[src/rtl/divu64_seq.sv]
// 64-bit unsigned restoring divider, one quotient bit per cycle, MSB first.
// Latency: a start accepted at edge N pulses done in the cycle after edge N+64; a zero divisor pulses done after edge N.
// Backpressure: start is ignored while busy and is accepted only in IDLE or in the DONE cycle, which allows back-to-back operation.
module divu64_seq (
    input  logic        clk,
    input  logic        rst_n,
    input  logic        start,
    input  logic [63:0] dividend,
    input  logic [63:0] divisor,
    output logic        busy,
    output logic        done,
    output logic [63:0] quotient,
    output logic [63:0] remainder,
    output logic        div_by_zero
);

    typedef enum logic [1:0] {
        IDLE = 2'd0,
        RUN  = 2'd1,
        DONE = 2'd2
    } state_t;

    state_t      state;
    state_t      state_nxt;
    logic        accept;
    logic [6:0]  cnt;
    // quo_q starts out holding the dividend. Each RUN cycle shifts one dividend
    // bit out of its top and one quotient bit into its bottom.
    logic [63:0] quo_q;
    logic [63:0] rem_q;
    logic [63:0] dvs_q;
    logic        dbz_q;
    logic [64:0] shifted;
    logic [63:0] diff;
    logic        fits;

    // One restoring step: shift the partial remainder left, bring in the next
    // dividend bit, and test whether the divisor can be subtracted.
    always_comb begin
        shifted = {rem_q, quo_q[63]};
        fits    = (shifted >= {1'b0, dvs_q});
        // When fits is set the true difference is below the divisor, so it
        // needs only 64 bits and the wrapped subtraction is exact.
        diff    = shifted[63:0] - dvs_q;
    end

    // State register.
    always_ff @(posedge clk or negedge rst_n) begin
        if (!rst_n) begin
            state <= IDLE;
        end else begin
            state <= state_nxt;
        end
    end

    // Next-state logic, start acceptance and status outputs.
    always_comb begin
        state_nxt = state;
        busy      = 1'b0;
        done      = 1'b0;
        accept    = 1'b0;
        case (state)
            IDLE: begin
                if (start) begin
                    accept    = 1'b1;
                    state_nxt = (divisor == 64'd0) ? DONE : RUN;
                end
            end
            RUN: begin
                busy = 1'b1;
                if (cnt == 7'd63) begin
                    state_nxt = DONE;
                end
            end
            DONE: begin
                done = 1'b1;
                if (start) begin
                    accept    = 1'b1;
                    state_nxt = (divisor == 64'd0) ? DONE : RUN;
                end else begin
                    state_nxt = IDLE;
                end
            end
            default: state_nxt = IDLE;
        endcase
    end

    // Operand capture on acceptance, one division step per RUN cycle, and
    // results held unchanged otherwise.
    always_ff @(posedge clk or negedge rst_n) begin
        if (!rst_n) begin
            cnt   <= 7'd0;
            quo_q <= 64'd0;
            rem_q <= 64'd0;
            dvs_q <= 64'd0;
            dbz_q <= 1'b0;
        end else if (accept) begin
            cnt   <= 7'd0;
            dvs_q <= divisor;
            if (divisor == 64'd0) begin
                quo_q <= {64{1'b1}};
                rem_q <= dividend;
                dbz_q <= 1'b1;
            end else begin
                quo_q <= dividend;
                rem_q <= 64'd0;
                dbz_q <= 1'b0;
            end
        end else if (state == RUN) begin
            quo_q <= {quo_q[62:0], fits};
            rem_q <= fits ? diff : shifted[63:0];
            cnt   <= cnt + 7'd1;
        end
    end

    assign quotient    = quo_q;
    assign remainder   = rem_q;
    assign div_by_zero = dbz_q;

endmodule

[config.mk]
export PLATFORM = asap7
export DESIGN_NAME = divu64_seq
export DESIGN_NICKNAME = d
export VERILOG_FILES = /design/src/rtl/divu64_seq.sv
export SDC_FILE = /design/constraint.sdc
export NUM_CORES = 1
export LEC_CHECK = 0
export ABC_CLOCK_PERIOD_IN_PS = 430
export CORE_UTILIZATION = 55
export CORNER = TC
export CTS_CLUSTER_SIZE = 8
export DETAILED_ROUTE_END_ITERATION = 8
export DONT_BUFFER_PORTS = 1
export GPL_ROUTABILITY_DRIVEN = 0
export GPL_TIMING_DRIVEN = 0
export HOLD_SLACK_MARGIN = 15.0
export PLACE_DENSITY = 0.83
export SYNTH_ARGS = -nofsm -noshare
export SYNTH_HDL_FRONTEND = slang
export SYNTH_SLANG_ARGS = --single-unit
[constraint.sdc]
# times in ps, capacitances in fF
create_clock -name clk -period 430 [get_ports clk]
set_clock_uncertainty 15 [all_clocks]
set_input_delay 86 -clock clk [delete_from_list [all_inputs] [get_ports clk]]
set_output_delay 86 -clock clk [all_outputs]
set_load 0.5 [all_outputs]
==> flow_metrics.py <==
metrics = {
    "setup_path": {
        "crit_path_top_delay_cell": "DFFASRHQNx1",
        "path_delay_family": "simple AND/OR/NAND/NOR gates",
        "crit_required_ps": 514,
        "crit_type": "reg -> reg",
        "cp-start-kind": "register",
        "crit_arrival_ps": 597,
        "crit_buf_inv": 4,
        "path_cells": "BUFx6f -> XNOR2x2 -> AND4x2 -> AND3x4 -> AND2x2 -> AND3x2 -> AO21x1 -> AOI211x1 -> OAI21x1 -> BUFx6f -> BUFx12f -> BUFx12f -> AOI21x1 -> OR4x1 -> OA211x2",
        "path_max_fanout": 7,
        "worst_setup_path_end_kind": "register",
        "max_stage_delay_ps": 61,
    },
    "timing": {
        "fin_ws_ps": -83.64,
        "fmax_mhz": 1947,
        "max_slew_margin_pct": 39.41,
        "setup_violations": 65,
        "min_period_over_period_pct": 119.5,
        "hold_viol_final": 0,
        "worst_pin_slew_ps": 193.9,
        "drv_slew": 0,
        "rsz0062_at_grt": "yes",
        "min_period_ps": 513.6,
    },
    "min_path": {
        "min_path_type": "in -> reg",
    },
    "placement": {
        "pre_cts_ws_ps": -122.6,
        "io_buffer_count": 0,
        "dp_hpwl_um": 6177,
    },
    "cells_and_area": {
        "final_cell_mix": "476 x BUFx2, 202 x DFFASRHQNx1, 202 x TIEHIx1, 201 x AO21x1, 150 x INVx1",
        "final_nets": 2681,
        "drive_above_1_share_pct": 52.21,
        "synthToLayoutAreaGrowth_pct": 26.38,
        "mostFrequentLayoutCell": "BUFx2",
        "antenna_cells": 0,
        "postLayoutCoreUtil_pct": 70.30,
    },
    "logic_synthesis": {
        "synth_seq_area_share_pct": 31.69,
        "synth_area_leaders": "DFFASRHQNx1 32%, XNOR2x2 8.6%, AO21x1 7.3%",
        "synth_warnings": 1,
        "netlist_area_um2": 241.7,
        "syn_area_per_cell_um2": 0.1323,
        "ys_async_sr_fraction_pct": 100.0,
        "synth_top_area_share_pct": 31.69,
        "yosys_register_bits": 202,
        "ys_types": 42,
        "synthFlopType": "DFFASRHQNx1",
        "synth_top_cell_by_area": "DFFASRHQNx1",
        "postSynthCellCount": 1826,
    },
    "clock_tree": {
        "path_clk_slew_ps": 15,
        "clockBufferDepth": 3,
        "cts_buffers": 29,
        "h-tree-depth": 1,
        "clock-root-buffer": "BUFx4",
        "clock-sinks": 202,
        "insertion_delay_ps": 110,
        "cts_tree": "built",
    },
    "run_status": {
        "outcome": "complete, but fails checks",
        "violations": "setup timing",
    },
    "floorplanning": {
        "start_util_pct": 55.62,
        "dieArea_um2": 527.2,
        "ios": 262,
        "dieHeight_um": 22.96,
        "rows": 77,
        "core_area_um2": 434.5,
        "die_x_um": 22.96,
    },
    "drt": {
        "drt_iter0_markers": 712,
        "wl_per_cell_um": 3.211,
        "drc": 0,
        "routed_wl_um": 8687,
        "routed_via_density": 8.577,
        "ant_nets": 0,
        "dr_total_vias": 23200,
        "dr.pass1.iters": 4,
    },
    "global_route": {
        "grt_pass1_vias": 20090,
        "grt_max_degree": 203,
        "grt-ovfl-total": 0,
        "grt_use_total_pct": 18.66,
        "grt_pass1_wl_um": 12100,
    },
    "flow_run": {
        "cap_violations": 0,
    },
}
-- timing repair --
item,CTS,global route
hold buffers,339,45
pin swaps,58,61
setup buffers,65,36
hold endpoints to repair,394,92
setup endpoints to repair,66,66
cloned,7,3
-- worst reg2reg max path: cells and delay by family (launching register included) --
| family | cells | stage delay (ps) |
|---|---|---|
| simple gates | 5 | 181 |
| buf+inv | 4 | 115 |
| compound gates | 5 | 100 |
| flops | 1 | 61 |
| xor+xnor | 1 | 35 |
-- state kept, by name, summed over array words and instances, names as in the netlist --
register and count:
cnt 7, div_by_zero 1, dvs_q 64, quotient 64, remainder 64, state 2
-- final timing paths --
check                             start            end  cells past startpoint  slack [ps]
max reg2reg                   dvs_q[34]   remainder[7]                     15         -84
max                           dvs_q[34]   remainder[7]                     15         -84
max in group asynchronous         rst_n  remainder[14]                      5         256
min in group asynchronous         rst_n   quotient[41]                      4          23
min reg2reg                quotient[24]   quotient[24]                      1          45
min                         divisor[32]      dvs_q[32]                      4          19
-- layer usage --
metal / routed length, um / part of all wire [%] / up-vias / global-route usage, %
M6: 2 / 0.023 / 2 / 0
M7: 7 / 0.081 / - / 0.1483
M4: 1544 / 18 / 461 / 6.538
M1: - / - / 7750 / -
M3: 4292 / 49 / 2793 / 39.96
M5: 612 / 7.0 / 4 / 7.170
M2: 2227 / 26 / 12190 / 37.37
-- through the flow --
| step | cell area (um2) | instances | setup TNS [ps] | hold slack, ps |
|---|---|---|---|---|
| finish | 305.4 | 2705 | -4507 | 19.27 |
| global route | 305.4 | 2705 | -4999 | 13.84 |
| CTS | 296.6 | 2624 | -3595 | 15.01 |
| detailed placement | 256.0 | 2181 | -7380 | 44.97 |
| global placement | 256.0 | 2181 | -6935 | 43.35 |
| floorplan | 251.5 | 2027 | -2483 | 40.28 |
-- kinds of logic after synthesis --
logic type	share of synthesized area (%)
DFF	31.69
xor gates and xnor gates	10.15
other	0.01810
buffers and inverters	6.691
adders and majority gates	1.551
and+or+nand+nor	18.79
AOI/OAI and AO/OA	31.11
-- cell usage after synthesis (14+ instances only) --
master and number:
XNOR2x2 129, OA22x2 42, INVx1 170, NOR2x1 56
XOR2x2 24, AO21x1 201, OAI21x1 19, AOI21x1 39
AOI211x1 14, OR2x2 25, AND3x1 89, OR4x1 33
MAJx2 27, NAND2x1 74, OA211x2 90, DFFASRHQNx1 202
AND2x2 160, AO221x1 73, OA21x2 133, BUFx2 107
AND4x1 30
-- final cells by class --
class / instances / area [um2]
multi-input combinational: 1338 / 151.7
clock inverter: 2 / 0.1895
fill: 2046 / 129.0
inverter: 172 / 7.859
sequential: 202 / 76.57
tie: 202 / 8.835
clock buffer: 31 / 5.001
tap: 154 / 4.491
buffer: 112 / 10.16
timing repair buffer: 492 / 40.61
Power is not shown: default switching activity piles up to over one toggle a cycle in this logic, so the estimate is an artifact.
